==> src/rtl/call_stack_pkg.sv <==
// Shared word width, stack depth and operation decode for the call/return stack.
// Keeps the PC, register file and stack in agreement on the datapath word width.
package call_stack_pkg;

    localparam int DATA_WIDTH  = 32;
    localparam int STACK_DEPTH = 16;

    typedef enum logic [2:0] {
        OP_IDLE,
        OP_CLR,
        OP_PUSH,
        OP_POP,
        OP_REPLACE
    } stack_op_e;

    // clr wins; push+pop on a non-empty stack replaces the top; on an empty stack it is a push.
    function automatic stack_op_e decode_op(input logic push, input logic pop,
                                            input logic clr, input logic empty);
        if (clr)                   return OP_CLR;
        if (push && pop && !empty) return OP_REPLACE;
        if (push)                  return OP_PUSH;
        if (pop)                   return OP_POP;
        return OP_IDLE;
    endfunction

endpackage

==> src/rtl/call_stack_stack_mem.sv <==
// DEPTH x WIDTH register array: one synchronous write port and one asynchronous read port.
// Write takes effect at posedge; read is combinational. There is no backpressure.
module stack_mem #(
    parameter int WIDTH = 32,
    parameter int DEPTH = 16,
    parameter int AW    = $clog2(DEPTH)
) (
    input  logic             clk,
    input  logic             we,
    input  logic [AW-1:0]    waddr,
    input  logic [WIDTH-1:0] wdata,
    input  logic [AW-1:0]    raddr,
    output logic [WIDTH-1:0] rdata
);

    logic [WIDTH-1:0] mem_q [DEPTH];

    always_ff @(posedge clk) begin
        if (we) begin
            mem_q[waddr] <= wdata;
        end
    end

    assign rdata = mem_q[raddr];

endmodule

==> src/rtl/call_stack.sv <==
// Hardware LIFO for jal/jst and lstk/sstk, with a show-ahead top of stack and sticky over/underflow flags.
// Reads have zero latency and writes land at posedge; refused operations only set a flag and never stall.
module call_stack
    import call_stack_pkg::*;
#(
    parameter int WIDTH = DATA_WIDTH,
    parameter int DEPTH = STACK_DEPTH
) (
    input  logic                     clk,
    input  logic                     reset,
    input  logic                     push,
    input  logic                     pop,
    input  logic                     clr,
    input  logic [WIDTH-1:0]         data_in,
    output logic [WIDTH-1:0]         data_out,
    output logic [$clog2(DEPTH):0]   count,
    output logic                     empty,
    output logic                     full,
    output logic                     overflow,
    output logic                     underflow
);

    localparam int          AW       = $clog2(DEPTH);
    localparam logic [AW:0] FULL_CNT = (AW+1)'(DEPTH);
    localparam logic [AW:0] CNT_ONE  = (AW+1)'(1);

    logic [AW:0]      count_q, count_d;
    logic             ovf_q, ovf_d;
    logic             unf_q, unf_d;
    logic             we;
    logic [AW-1:0]    wr_idx, top_idx, waddr;
    logic [WIDTH-1:0] rdata;
    stack_op_e        op;

    assign empty   = (count_q == '0);
    assign full    = (count_q == FULL_CNT);
    assign wr_idx  = count_q[AW-1:0];
    // When full, wr_idx is 0 and the subtraction wraps to DEPTH-1, which is the real top.
    assign top_idx = wr_idx - AW'(1);
    assign op      = decode_op(push, pop, clr, empty);

    always_comb begin
        count_d = count_q;
        ovf_d   = ovf_q;
        unf_d   = unf_q;
        we      = 1'b0;
        waddr   = wr_idx;
        unique case (op)
            OP_CLR: begin
                count_d = '0;
                ovf_d   = 1'b0;
                unf_d   = 1'b0;
            end
            OP_REPLACE: begin
                we    = 1'b1;
                waddr = top_idx;
            end
            OP_PUSH: begin
                if (full) begin
                    ovf_d = 1'b1;
                end else begin
                    we      = 1'b1;
                    count_d = count_q + CNT_ONE;
                end
            end
            OP_POP: begin
                if (empty) begin
                    unf_d = 1'b1;
                end else begin
                    count_d = count_q - CNT_ONE;
                end
            end
            default: ;
        endcase
    end

    always_ff @(posedge clk or negedge reset) begin
        if (!reset) begin
            count_q <= '0;
            ovf_q   <= 1'b0;
            unf_q   <= 1'b0;
        end else begin
            count_q <= count_d;
            ovf_q   <= ovf_d;
            unf_q   <= unf_d;
        end
    end

    stack_mem #(
        .WIDTH (WIDTH),
        .DEPTH (DEPTH),
        .AW    (AW)
    ) u_mem (
        .clk   (clk),
        .we    (we),
        .waddr (waddr),
        .wdata (data_in),
        .raddr (top_idx),
        .rdata (rdata)
    );

    assign data_out  = empty ? '0 : rdata;
    assign count     = count_q;
    assign overflow  = ovf_q;
    assign underflow = unf_q;

endmodule

==> config.mk <==
export PLATFORM = asap7
export DESIGN_NAME = call_stack
export DESIGN_NICKNAME = d
export VERILOG_FILES = /design/src/rtl/call_stack_pkg.sv /design/src/rtl/call_stack_stack_mem.sv /design/src/rtl/call_stack.sv
export SDC_FILE = /design/constraint.sdc
export NUM_CORES = 1
export LEC_CHECK = 0
export BUFFER_PORTS_ARGS = -buffer_cell BUFx4_ASAP7_75t_R
export CAP_MARGIN = 10
export CORE_UTILIZATION = 60
export CORNER = BC
export DETAILED_ROUTE_END_ITERATION = 7
export HOLD_SLACK_MARGIN = 8.0
export PLACE_DENSITY = 0.88
export SKIP_LAST_GASP = 1
export SLEW_MARGIN = 0
export SYNTH_ARGS = -nofsm -noshare
export SYNTH_HDL_FRONTEND = slang
export SYNTH_HIERARCHICAL = 1
export SYNTH_MINIMUM_KEEP_SIZE = 0
export SYNTH_SLANG_ARGS = --single-unit
==> constraint.sdc <==
# times in ps, capacitances in fF
create_clock -name clk -period 398 [get_ports clk]
set_input_delay 39.8 -clock clk [delete_from_list [all_inputs] [get_ports clk]]
set_output_delay 39.8 -clock clk [all_outputs]
set_load 5 [all_outputs]
=== Word-level counts from Yosys, hierarchy flattened ===
Memories as Yosys holds them, arrays and structs flattened.
Cells that the tools add are included.

* Word-level logic and storage cells: 57
* Bits in registers: 7
* Memory bits (writable): 512
* Input port bits: 37
* Memories kept: 1
* Output and inout bits: 41

* Reductions and logical operators: 10
* $add $sub $neg: 3
* Multiplexer cells: 31
* Equality and inequality tests: 9

{| class="wikitable"
|+ Memory list
! memory !! words !! bits a word !! read ports !! clocked after memory_dff !! write ports !! RTL line !! RTL
|-
| u_mem.mem_q || 16 || 32 || 1 || 0 || 1 || call_stack_stack_mem.sv:16 || <nowiki>logic [WIDTH-1:0] mem_q [DEPTH];</nowiki>
|}

{| class="wikitable"
|+ Operator list
! kind !! count
|-
| $mux 32 || 1
|-
| $mux 3 || 8
|-
| $mux 1 || 15
|-
| $pmux 5 s3 || 1
|-
| $mux 5 || 2
|-
| $ne 2x2->1 const B || 4
|-
| $eq 3x2->1 const B || 2
|-
| $pmux 1 s2 || 3
|-
| $add 5x1->5 const B || 1
|-
| $eq 5x5->1 const B || 1
|-
| $logic_not 5->1 || 1
|-
| $sub 5x1->5 const B || 1
|-
| $mux 4 || 1
|-
| $reduce_and 2->1 || 2
|-
| $reduce_bool 2->1 || 2
|-
| $sub 4x1->4 const B || 1
|-
| $eq 3x1->1 const B || 1
|-
| $eq 3x3->1 const B || 1
|-
| $reduce_and 3->1 || 1
|-
| $reduce_bool 3->1 || 1
|-
| $logic_and 1x1->1 || 2
|-
| $logic_not 1->1 || 1
|}

=== Depth between registers and ports, before layout ===
Gate-level depths: netlist of run 1.

* Word-level depth: 18
* Depth in mapped cells: 16
* Gate-level depth less buffers: 11

=== Hierarchy ===
The synthesis of run 1 kept the hierarchy.

{| class="wikitable"
|+ By module, submodules not included
! module !! instances !! area an instance (um^2) !! sequential area each (um^2) !! cells each
|-
| stack_mem || 1 || 340.822 || 149.299 || 2673
|-
| call_stack || 1 || 13.312 || 2.654 || 118
|}

=== Worst setup path before layout of run 1 ===
No wires, ideal clock.

* Path kind: register -> register
* Start: register count_q[0], in the netlist count[0]
* End: memory u_mem.mem_q[13][10]
* Setup slack: 76.4 ps
* Arrival time: 306.6 ps
* Stages on the path, launching flop included: 17
* Required time: 382.9 ps
* Setup time: 15.1 ps
* Period minus slack after synthesis: 321.6 ps
* Buffers on the path: 5
* Path through: DFFASRHQNx1 BUFx6f AND4x1 BUFx6f NAND2x2 INVx4 NOR2x1 AND2x4 NOR2x1 AO21x1 BUFx3 INVx1 OR4x1 BUFx3 BUFx6f NAND2x1 OA21x2

* Elaborated cells on any way between the ends: 21
* Those cells by class: add/sub (1); eq/ne (3); mux (14); reduce/logical (3)

{| class="wikitable"
|+ RTL lines
! what !! RTL line !! RTL
|-
| start: declaration || call_stack.sv:27 || <nowiki>logic [AW:0] count_q, count_d;</nowiki>
|-
| start signal: assignment || call_stack.sv:83 || <nowiki>count_q <= count_d;</nowiki>
|-
| $logic_not 5->1 (*) || call_stack.sv:35 || <nowiki>assign empty = (count_q == '0);</nowiki>
|-
| named net empty || call_stack.sv:17 || <nowiki>output logic empty,</nowiki>
|-
| $logic_not 1->1 (*) || call_stack_pkg.sv:20 || <nowiki>if (push && pop && !empty) return OP_REPLACE;</nowiki>
|-
| $logic_and 1x1->1 (*) || call_stack_pkg.sv:20 ||
|-
| $mux 3 || call_stack_pkg.sv:20 ||
|-
| $mux 3 || call_stack_pkg.sv:21 || <nowiki>if (push) return OP_PUSH;</nowiki>
|-
| $mux 3 || call_stack_pkg.sv:22 || <nowiki>if (pop) return OP_POP;</nowiki>
|-
| $mux 3 || call_stack_pkg.sv:23 || <nowiki>return OP_IDLE;</nowiki>
|-
| $mux 3 || call_stack_pkg.sv:22 ||
|-
| $mux 3 (*) || call_stack_pkg.sv:21 ||
|-
| $mux 3 (*) || call_stack_pkg.sv:20 ||
|-
| $eq 3x3->1 (*) || call_stack.sv:48 || <nowiki>unique case (op)</nowiki>
|-
| $mux 4 (*) || call_stack.sv:48 ||
|-
| named net waddr[2] || call_stack.sv:31 || <nowiki>logic [AW-1:0] wr_idx, top_idx, waddr;</nowiki>
|-
| end: declaration || call_stack_stack_mem.sv:16 ||
|}

The timed path passes the listed nets; every way through them passes the cells marked *. The select of a mux whose other input is x is not followed.

=== Final worst setup path of run 1 ===
* Start: register count_q[0], in the netlist count[0]
* End: output data_out[15]

* Word-level cells in the longest chain between the ends: 3
* Elaborated cells on any way between the ends: 4
* Those cells by class: add/sub (1); mux (1); reduce/logical (1); memory (1)

{| class="wikitable"
|+ RTL lines
! what !! RTL line !! RTL
|-
| $sub 4x1->4 || call_stack.sv:39 || <nowiki>assign top_idx = wr_idx - AW'(1);</nowiki>
|-
| named net top_idx[1] || call_stack.sv:31 ||
|-
| $mem_v2 16x32 || n/a ||
|-
| named net rdata[15] || call_stack.sv:32 || <nowiki>logic [WIDTH-1:0] rdata;</nowiki>
|-
| $mux 32 || call_stack.sv:102 || <nowiki>assign data_out = empty ? '0 : rdata;</nowiki>
|-
| end: declaration || call_stack.sv:15 || <nowiki>output logic [WIDTH-1:0] data_out,</nowiki>
|}

The timed path passes the listed nets, and every way through them passes these cells.

==> results of run 1 <==
registers in the layout, indices dropped and copies added, names as in the netlist:
name,count
count,5
overflow,1
u_mem/mem_q,512
underflow,1
where the power goes:
part           total, uW  internal [uW]  switching [uW]
Clock               1400            719             678
Combinational       5520           2950            2570
Sequential          4030           3410             613
cell families (layout without fill, tap and decap cells):
group,Yosys count,count (layout)
other,1,7
DFF,519,519
adders and majority gates,2,2
and+or+nand+nor,883,883
AOI/OAI and AO/OA,849,849
xor gates and xnor gates,6,6
buffers and inverters,531,582
cell type report:
class	count	area share
flip-flops and latches	519	0.404
well taps	178	0.0138
inverters	278	0.0326
multi-input cells	1740	0.446
clock buffers	39	0.0269
tie cells	7	0.000814
repair buffers	259	0.0744
clock inverters	6	0.00140
worst min-delay path, cell delays in order:
cell    delay (ps)
BUFx2           10
BUFx2           12
BUFx4           18
AO21x1          15
layer usage:
layer / wire (um) / share of wire
M6: 0 / 0
M3: 3570 / 0.51
M4: 799 / 0.11
M2: 2540 / 0.36
M7: 0 / 0
M5: 116 / 0.017
synth_stat cells, types with 5 or more instances:
cell / number / area [um2]
OA33x2: 64 / 9.33
BUFx4f: 18 / 2.10
AND2x2: 68 / 5.95
AO21x1: 454 / 39.7
DFFASRHQNx1: 7 / 2.65
AND3x1: 7 / 0.612
OA21x2: 66 / 6.74
BUFx6f: 51 / 7.44
BUFx3: 38 / 3.32
AND4x1: 6 / 0.612
BUFx2: 144 / 10.5
AND5x1: 8 / 0.933
NAND2x1: 324 / 28.3
DFFHQNx1: 512 / 149
OA211x2: 257 / 30.0
NOR2x1: 460 / 40.2
XNOR2x2: 5 / 0.802
INVx1: 277 / 12.1
per-stage QoR:
step	instances	cell area (um2)
after floorplan	2797	354
after global placement	2872	355
after detailed placement	2872	355
after CTS	3014	373
after global routing	3026	376
final	3026	376
final timing paths:
kind	end	slack (ps)	cells after the start
min in group asynchronous	underflow$_DFFE_PN0P_	22	6
min	u_mem/mem_q[2][6]$_DFFE_PP_	11	4
max reg2reg	u_mem/mem_q[6][27]$_DFFE_PP_	0.4	14
max in group asynchronous	count[1]$_DFFE_PN0P_	358	6
min reg2reg	u_mem/mem_q[13][9]$_DFFE_PP_	45	2
max	data_out[15]	-9	10
what timing repair did:
| action | in CTS | in global routing |
|---|---|---|
| resized for setup | 8 | 47 |
| setup buffers | 10 | 8 |
| hold buffers | 87 | 0 |
| endpoints found under the setup margin | 32 | 43 |
| endpoints found under the hold margin | 526 | 0 |
| cloned | 0 | 5 |
| pin swaps | 4 | 36 |
==> impl_metrics.py, run 1 <==
metrics = {
    "outcome": {
        "status": "finished with violations",
        "violations": "negative setup slack",
    },
    "detailed_routing": {
        "num_vias": 23800,
        "drtPass1Iterations": 4,
        "via_per_inst": 7.87,
        "drc_errors": 0,
        "wirelength_mm": 7.02,
        "drt_iter0_drc": 609,
        "wl_per_cell_um": 2.32,
        "ant_nets": 0,
    },
    "logic_synthesis": {
        "ys_types": 33,
        "synth_area_um2": 354,
        "synth_xor_area_frac": 0.00272,
        "ys.flop_type": "DFFHQNx1",
        "synth_cells": 2791,
        "synth_compound_area_frac": 0.246,
        "synth_async_sr_flop_share": 0.0135,
        "yosys.area_share.adder": 0.00115,
        "synth_comb_area_leader": "compound AO/OA/AOI/OAI gates",
        "synth-simple-area-share": 0.219,
        "ys_seq_elements": 519,
        "ys_seq_area_frac": 0.429,
        "yosys_warnings": 33,
        "postSynthAreaPerCell_um2": 0.127,
    },
    "critical_path": {
        "path_class": "reg -> out",
        "cp_cell_sequence": "BUFx3 > XNOR2x2 > BUFx3 > BUFx6f > BUFx10 > OA211x2 > OA33x2 > AND2x2 > AND2x2 > BUFx4",
        "crit_required_ps": 358,
        "crit_arrival_ps": 367,
        "start_kind": "flop",
        "cpPeakStageDelay_ps": 44,
        "cp_slowest_cell": "DFFASRHQNx1",
        "crit_family": "buffers and inverters",
        "startpoint": "count[0]$_DFFE_PN0P_",
        "r2r-start": "count[0]$_DFFE_PN0P_",
        "crit_buf_inv": 5,
        "cp-end-kind": "output pin",
        "path_max_fanout": 45,
    },
    "placed_design": {
        "numPortBuffers": 77,
        "dp_hpwl_mm": 4.13,
        "dp_slack_ps": 25.3,
        "gp_congestion": 0.552,
    },
    "timing": {
        "hold_violations": 0,
        "period_minus_slack_ps": 407,
        "rsz0062_at_grt": "yes",
        "period_share": 1.02,
        "clock.fmax_mhz": 2460,
        "hold-worst-slack_ps": 10.9,
        "clock_skew_ps": 10.9,
        "finalSetupViolCount": 3,
        "fin_tns_setup_ps": -20.6,
        "worst_slack_ps": -8.55,
        "worst_slew_pin_slew_ps": 109,
        "drv_slew": 0,
        "slew_headroom": 0.659,
    },
    "clocking": {
        "clock_path_buffers": 3,
        "h-tree-depth": 1,
        "cts_tree": "done",
        "cts_buffers": 26,
        "clk_latency_ps": 76,
        "root_buffer": "BUFx8",
        "clock-sinks": 519,
        "cts.clk_slew.worst_paths_ps": 15,
    },
    "final_layout": {
        "final_common_cell": "DFFHQNx1",
        "area_growth_pct": 6.18,
        "nets": 2870,
        "layout-drive-gt1-share": 0.277,
        "fill_cells": 2632,
        "multi_input_comb_area_um2": 168,
        "diodes": 0,
        "seq_area_um2": 152,
        "finish.utilization": 0.645,
        "layout_common_cells": "DFFHQNx1 (512), NOR2x1 (460), AO21x1 (452)",
    },
    "power": {
        "p_leak_uw": 0.242,
        "power_density_mw_per_mm2": 29100,
        "vdd_drop_max_v": 0.0108,
        "finalPower_uw": 10900,
    },
    "flow_run": {
        "drv_cap": 0,
    },
    "grt": {
        "m3_usage": 0.255,
        "grt_overflow": 0,
        "use_m2": 0.276,
        "grt_max_degree": 89,
        "top_usage_layer": "M2",
        "gr-usage-m4": 0.0164,
        "track_usage": 0.116,
        "grt_pass1_vias": 21700,
        "grt_pass1_wl_mm": 10.9,
    },
    "min_path": {
        "min-delay-start": "data_in[6]",
        "hold_path_class": "in -> reg",
    },
    "floorplanning": {
        "core-area_um2": 583,
        "io_pins": 78,
        "initial_core_util": 0.608,
        "die_area_um2": 691,
        "die_h_um": 26.3,
        "rows": 89,
        "chipWidth_um": 26.3,
    },
}
No activity file was read; power rests on OpenSTA's default activity.
==> run 2, diff against run 1 <==
--- a/config.mk
+++ b/config.mk
@@ -5,13 +5,15 @@
 export SDC_FILE = /design/constraint.sdc
 export NUM_CORES = 1
 export LEC_CHECK = 0
-export BUFFER_PORTS_ARGS = -buffer_cell BUFx4_ASAP7_75t_R
+export ABC_CLOCK_PERIOD_IN_PS = 398
 export CAP_MARGIN = 10
 export CORE_UTILIZATION = 60
 export CORNER = BC
 export DETAILED_ROUTE_END_ITERATION = 7
+export DONT_BUFFER_PORTS = 1
 export HOLD_SLACK_MARGIN = 8.0
-export PLACE_DENSITY = 0.88
+export PLACE_DENSITY = 0.87
+export REMOVE_ABC_BUFFERS = 1
 export SKIP_LAST_GASP = 1
 export SLEW_MARGIN = 0
 export SYNTH_ARGS = -nofsm -noshare
==> run 2 against run 1 <==
Net effect: the flow still finishes with violations (negative setup slack); sequential share of layout area up 0.18 points; worst hold slack worse by 0.35 ps; first-iteration DRC count up 21%; non-clock buffer count up 13; clock power up 9%; global-route usage up 0.55 points; critical path type unchanged.
==> impl_metrics.py, run 2 (synthesized netlist as in run 1, its figures left out) <==
metrics = {
    "critical_path": {
        "crit_arrival_ps": 369,
        "start_kind": "flop",
        "crit_required_ps": 358,
        "path_class": "reg -> out",
        "path_max_fanout": 57,
        "cp-end-kind": "output pin",
    },
    "final_layout": {
        "fill_cells": 2648,
        "multi_input_comb_area_um2": 168,
        "seq_area_um2": 152,
        "diodes": 0,
        "largest_reg_flops": 512,
        "largest-register": "u_mem/mem_q",
        "stdcell_count": 3044,
        "area_growth_pct": 5.70,
        "layout-drive-gt1-share": 0.282,
        "final_common_cell": "DFFHQNx1",
        "nets": 2884,
        "layout_common_cells": "DFFHQNx1 (512), NOR2x1 (460), AO21x1 (454)",
    },
    "power": {
        "power_density_mw_per_mm2": 28700,
        "p_leak_uw": 0.240,
        "finalPower_uw": 10700,
        "vdd_drop_max_v": 0.00889,
    },
    "clocking": {
        "clock_path_buffers": 3,
        "cts_buffers": 27,
        "clk_latency_ps": 77,
        "cts_tree": "done",
        "root_buffer": "BUFx8",
        "clock-sinks": 519,
        "cts.clk_slew.worst_paths_ps": 19,
        "h-tree-depth": 1,
    },
    "timing": {
        "rsz0062_at_grt": "yes",
        "hold_violations": 0,
        "period_minus_slack_ps": 409,
        "worst_slack_ps": -10.8,
        "clock.fmax_mhz": 2450,
        "period_share": 1.03,
        "hold-worst-slack_ps": 10.5,
        "worst_slew_pin_slew_ps": 138,
        "finalSetupViolCount": 8,
        "slew_headroom": 0.569,
        "clock_skew_ps": 10.1,
        "drv_slew": 0,
    },
    "grt": {
        "use_m2": 0.295,
        "gr-usage-m4": 0.0194,
        "top_usage_layer": "M2",
        "track_usage": 0.122,
        "grt_pass1_vias": 21900,
        "grt_overflow": 0,
        "grt_pass1_wl_mm": 11.2,
        "m3_usage": 0.260,
        "grt_max_degree": 73,
    },
    "min_path": {
        "hold_path_class": "in -> reg",
    },
    "placed_design": {
        "gp_congestion": 0.570,
        "dpl.cell_count": 2791,
        "dp_slack_ps": 42.0,
        "dp_hpwl_mm": 4.24,
        "numPortBuffers": 0,
    },
    "detailed_routing": {
        "drt_iter0_drc": 738,
        "ant_nets": 0,
        "drtPass1Iterations": 5,
        "wl_per_cell_um": 2.40,
        "wirelength_mm": 7.31,
        "num_vias": 24400,
        "via_per_inst": 8.01,
        "drc_errors": 0,
    },
    "outcome": {
        "violations": "negative setup slack",
        "status": "finished with violations",
    },
    "flow_run": {
        "drv_cap": 0,
    },
    "floorplanning": {
        "rows": 89,
        "die_h_um": 26.3,
        "die_area_um2": 691,
        "core-area_um2": 583,
        "chipWidth_um": 26.3,
        "io_pins": 78,
        "initial_core_util": 0.608,
    },
}
run 2: cell types whose count changed in the layout (fill, tap and decap cells not counted), sizes merged:
cell and delta:
INV +4, BUF +14
run 2: layer usage:
| layer | vias to the layer above | wire, um |
|---|---|---|
| M3 | 1764 | 3650 |
| M2 | 13200 | 2630 |
| M1 | 9316 | - |
| M6 | 0 | 0 |
| M7 | - | 0 |
| M4 | 133 | 903 |
| M5 | 0 | 124 |
run 2: worst max-delay path, cell delays in order (launching register included):
cell         delay, ps
DFFASRHQNx1         47
BUFx10              24
XNOR2x2             34
BUFx4               39
OA211x2             46
OA33x2              29
AND2x2              16
AND2x2              20
run 2: area by class of cell:
| type | instances | share of cell area |
|---|---|---|
| Multi-Input combinational cell | 1740 | 0.448 |
| Tap cell | 178 | 0.0139 |
| Inverter | 278 | 0.0327 |
| Clock buffer | 40 | 0.0294 |
| Timing Repair Buffer | 272 | 0.0665 |
| Tie cell | 7 | 0.000818 |
| Clock inverter | 10 | 0.00288 |
| Sequential cell | 519 | 0.406 |
run 2: final timing paths:
kind	startpoint	end	slack, ps	cells after the start
setup reg to reg	count[0]$_DFFE_PN0P_	u_mem/mem_q[4][25]$_DFFE_PP_	8	12
max in group asynchronous	reset	count[4]$_DFFE_PN0P_	364	6
min in group asynchronous	reset	underflow$_DFFE_PN0P_	16	6
hold / removal	data_in[20]	u_mem/mem_q[12][20]$_DFFE_PP_	11	5
hold reg to reg	u_mem/mem_q[1][30]$_DFFE_PP_	u_mem/mem_q[1][30]$_DFFE_PP_	45	2
setup / recovery	count[0]$_DFFE_PN0P_	data_out[30]	-11	7
run 2: power breakdown:
| group | switching [uW] | leakage [uW] | total (uW) | internal, uW |
|---|---|---|---|---|
| clock | 723 | 0.0118 | 1520 | 801 |
| sequential | 613 | 0.0706 | 4030 | 3410 |
| combinational | 2560 | 0.157 | 5180 | 2630 |
| total | 3890 | 0.240 | 10700 | 6840 |
run 2: timing repair:
item                                   4_1_cts  5_1_grt
setup buffers                                1        8
hold buffers                               187        1
cloned                                       2        4
setup endpoints to repair                   32       41
endpoints found under the hold margin      526        2
resized for setup                           23       20
pin swaps                                    0       23
run 2: stage by stage:
| stage | util | setup TNS [ps] | cell area (um2) |
|---|---|---|---|
| after floorplan | - | -393141 | 331 |
| after global placement | 0.592 | 0 | 345 |
| after detailed placement | 0.592 | 0 | 345 |
| after CTS | 0.639 | 0 | 372 |
| after global routing | 0.642 | -134 | 374 |
| final | 0.642 | -58.3 | 374 |
==> run 3, diff against run 2 <==
--- a/config.mk
+++ b/config.mk
@@ -14,8 +14,9 @@
 export HOLD_SLACK_MARGIN = 8.0
 export PLACE_DENSITY = 0.87
 export REMOVE_ABC_BUFFERS = 1
+export SETUP_SLACK_MARGIN = 5.0
 export SKIP_LAST_GASP = 1
-export SLEW_MARGIN = 0
+export SLEW_MARGIN = 20
 export SYNTH_ARGS = -nofsm -noshare
 export SYNTH_HDL_FRONTEND = slang
 export SYNTH_HIERARCHICAL = 1
==> run 3 against run 2 <==
Net effect: the run still ends with negative setup slack unresolved; cell area grew 1.1%; combinational power up 6.0%; die area stayed put; global-route usage grew 0.19 points; critical endpoint is now data_out[11]; largest cell class unchanged; largest power group unchanged; highest routed layer is now M7.
==> impl_metrics.py, run 3 (synthesized netlist as in run 1, its figures left out) <==
metrics = {
    "outcome": {
        "status": "finished with violations",
        "violations": "negative setup slack",
    },
    "min_path": {
        "hold_path_class": "in -> reg",
        "min-delay-start": "data_in[18]",
        "min_to": "u_mem/mem_q[13][18]$_DFFE_PP_",
        "hold_path_depth": 3,
    },
    "critical_path": {
        "cp_slowest_cell": "DFFASRHQNx1",
        "path_max_fanout": 30,
        "reg2regPathDepth": 14,
        "crit_required_ps": 358,
        "cpPeakStageDelay_ps": 50,
        "r2r-start": "count[0]$_DFFE_PN0P_",
        "start_kind": "flop",
        "path_class": "reg -> out",
        "cp-end-kind": "output pin",
        "r2r_slack_ps": 17,
        "cp_cell_sequence": "BUFx10 > XNOR2x2 > BUFx10 > BUFx6f > NAND2x1 > OA211x2 > OA33x2 > AND2x2 > AND2x2",
        "reg2reg_to": "u_mem/mem_q[15][16]$_DFFE_PP_",
        "crit_arrival_ps": 360,
    },
    "timing": {
        "worst_slew_pin_slew_ps": 165,
        "worst_slack_ps": -2.05,
        "slew_headroom": 0.484,
        "hold_violations": 0,
        "fin_tns_setup_ps": -7.04,
        "clock.fmax_mhz": 2500,
        "period_minus_slack_ps": 400,
        "period_share": 1.01,
        "rsz0062_at_grt": "yes",
        "clock_skew_ps": 9.59,
        "finalSetupViolCount": 7,
        "hold-worst-slack_ps": 11.4,
        "drv_slew": 0,
    },
    "power": {
        "vdd_drop_max_v": 0.00924,
        "finalPower_uw": 11000,
        "power_density_mw_per_mm2": 29200,
        "p_leak_uw": 0.245,
    },
    "final_layout": {
        "diodes": 0,
        "stdcell_count": 3064,
        "nets": 2904,
        "area_growth_pct": 6.85,
        "layout-drive-gt1-share": 0.288,
        "largest-register": "u_mem/mem_q",
        "largest_reg_flops": 512,
        "multi_input_comb_area_um2": 168,
        "fill_cells": 2625,
        "layout_common_cells": "DFFHQNx1 (512), NOR2x1 (460), AO21x1 (454)",
        "final_common_cell": "DFFHQNx1",
        "seq_area_um2": 152,
    },
    "grt": {
        "grt_pass1_vias": 22100,
        "grt_pass1_wl_mm": 11.4,
        "grt_max_degree": 73,
        "top_usage_layer": "M2",
        "track_usage": 0.124,
        "grt_overflow": 0,
        "m3_usage": 0.265,
        "gr-usage-m4": 0.0194,
        "use_m2": 0.300,
    },
    "floorplanning": {
        "core-area_um2": 583,
        "die_h_um": 26.3,
        "die_area_um2": 691,
        "chipWidth_um": 26.3,
        "rows": 89,
        "initial_core_util": 0.608,
        "io_pins": 78,
    },
    "clocking": {
        "root_buffer": "BUFx8",
        "clk_latency_ps": 77,
        "cts.clk_slew.worst_paths_ps": 15,
        "cts_tree": "done",
        "h-tree-depth": 1,
        "clock-sinks": 519,
        "cts_buffers": 27,
        "clock_path_buffers": 3,
    },
    "detailed_routing": {
        "num_vias": 24600,
        "wirelength_mm": 7.59,
        "drt_iter0_drc": 799,
        "drc_errors": 0,
        "drtPass1Iterations": 4,
        "wl_per_cell_um": 2.48,
        "ant_nets": 0,
        "via_per_inst": 8.04,
    },
    "placed_design": {
        "dpl.cell_count": 2791,
        "dp_hpwl_mm": 4.24,
        "gp_congestion": 0.570,
        "numPortBuffers": 0,
    },
    "flow_run": {
        "drv_cap": 0,
    },
}
## run 3: layer usage
layer	wire, um	up-vias
M7	1	-
M6	0	2
M5	121	2
M4	1010	134
M3	3770	1907
M2	2690	13200
M1	-	9356
## run 3: final cells by class
type / instances / share of cell area
clock buffers: 40 / 0.0291
clock inverters: 10 / 0.00285
inverters: 278 / 0.0324
multi-input cells: 1740 / 0.443
flip-flops and latches: 519 / 0.402
well taps: 178 / 0.0137
tie cells: 7 / 0.000809
repair buffers: 292 / 0.0764
## run 3: where the power goes
group          internal, uW  switching, uW  leakage [uW]
logic                  2840           2650         0.163
registers              3410            616        0.0706
clock network           801            722        0.0118
total                  7060           3990         0.245
## run 3: worst max path at each step
stage	startpoint	endpoint	slack (ps)	depth (start not counted)
3_5_place_dp	count[0]$_DFFE_PN0P_	u_mem/mem_q[9][2]$_DFFE_PP_	42	12
3_3_place_gp	count[0]$_DFFE_PN0P_	u_mem/mem_q[10][25]$_DFFE_PP_	43	8
4_1_cts	count[0]$_DFFE_PN0P_	data_out[14]	6	9
6_report	count[0]$_DFFE_PN0P_	data_out[11]	-2	9
5_1_grt	count[0]$_DFFE_PN0P_	data_out[28]	-7	9
2_1_floorplan	count[0]$_DFFE_PN0P_	u_mem/mem_q[11][0]$_DFFE_PP_	-743	6
## run 3: what timing repair did
| action | CTS | global route |
|---|---|---|
| endpoints found under the setup margin | 32 | 66 |
| gates resized for setup | 43 | 38 |
| gates cloned | 6 | 17 |
| hold endpoints to repair | 526 | 2 |
| setup buffers | 1 | 11 |
| hold buffers | 187 | 1 |
| pin swaps | 0 | 3 |
## run 3: through the flow
step,cell area [um2],utilization,worst slack (ps)
4_1_cts,374,0.641,5.84
6_report,378,0.649,-2.05
3_5_place_dp,345,0.592,42.0
3_3_place_gp,345,0.592,42.6
5_1_grt,378,0.649,-7.35
2_1_floorplan,331,-,-743
## run 3: critical path, delay by kind of cell, from the launching register on
kind / cells / cell delay, ps
AO/OA/AOI/OAI: 2 / 54
XOR/XNOR: 1 / 26
buffers and inverters: 3 / 75
flip-flops: 1 / 50
AND/OR/NAND/NOR: 3 / 43
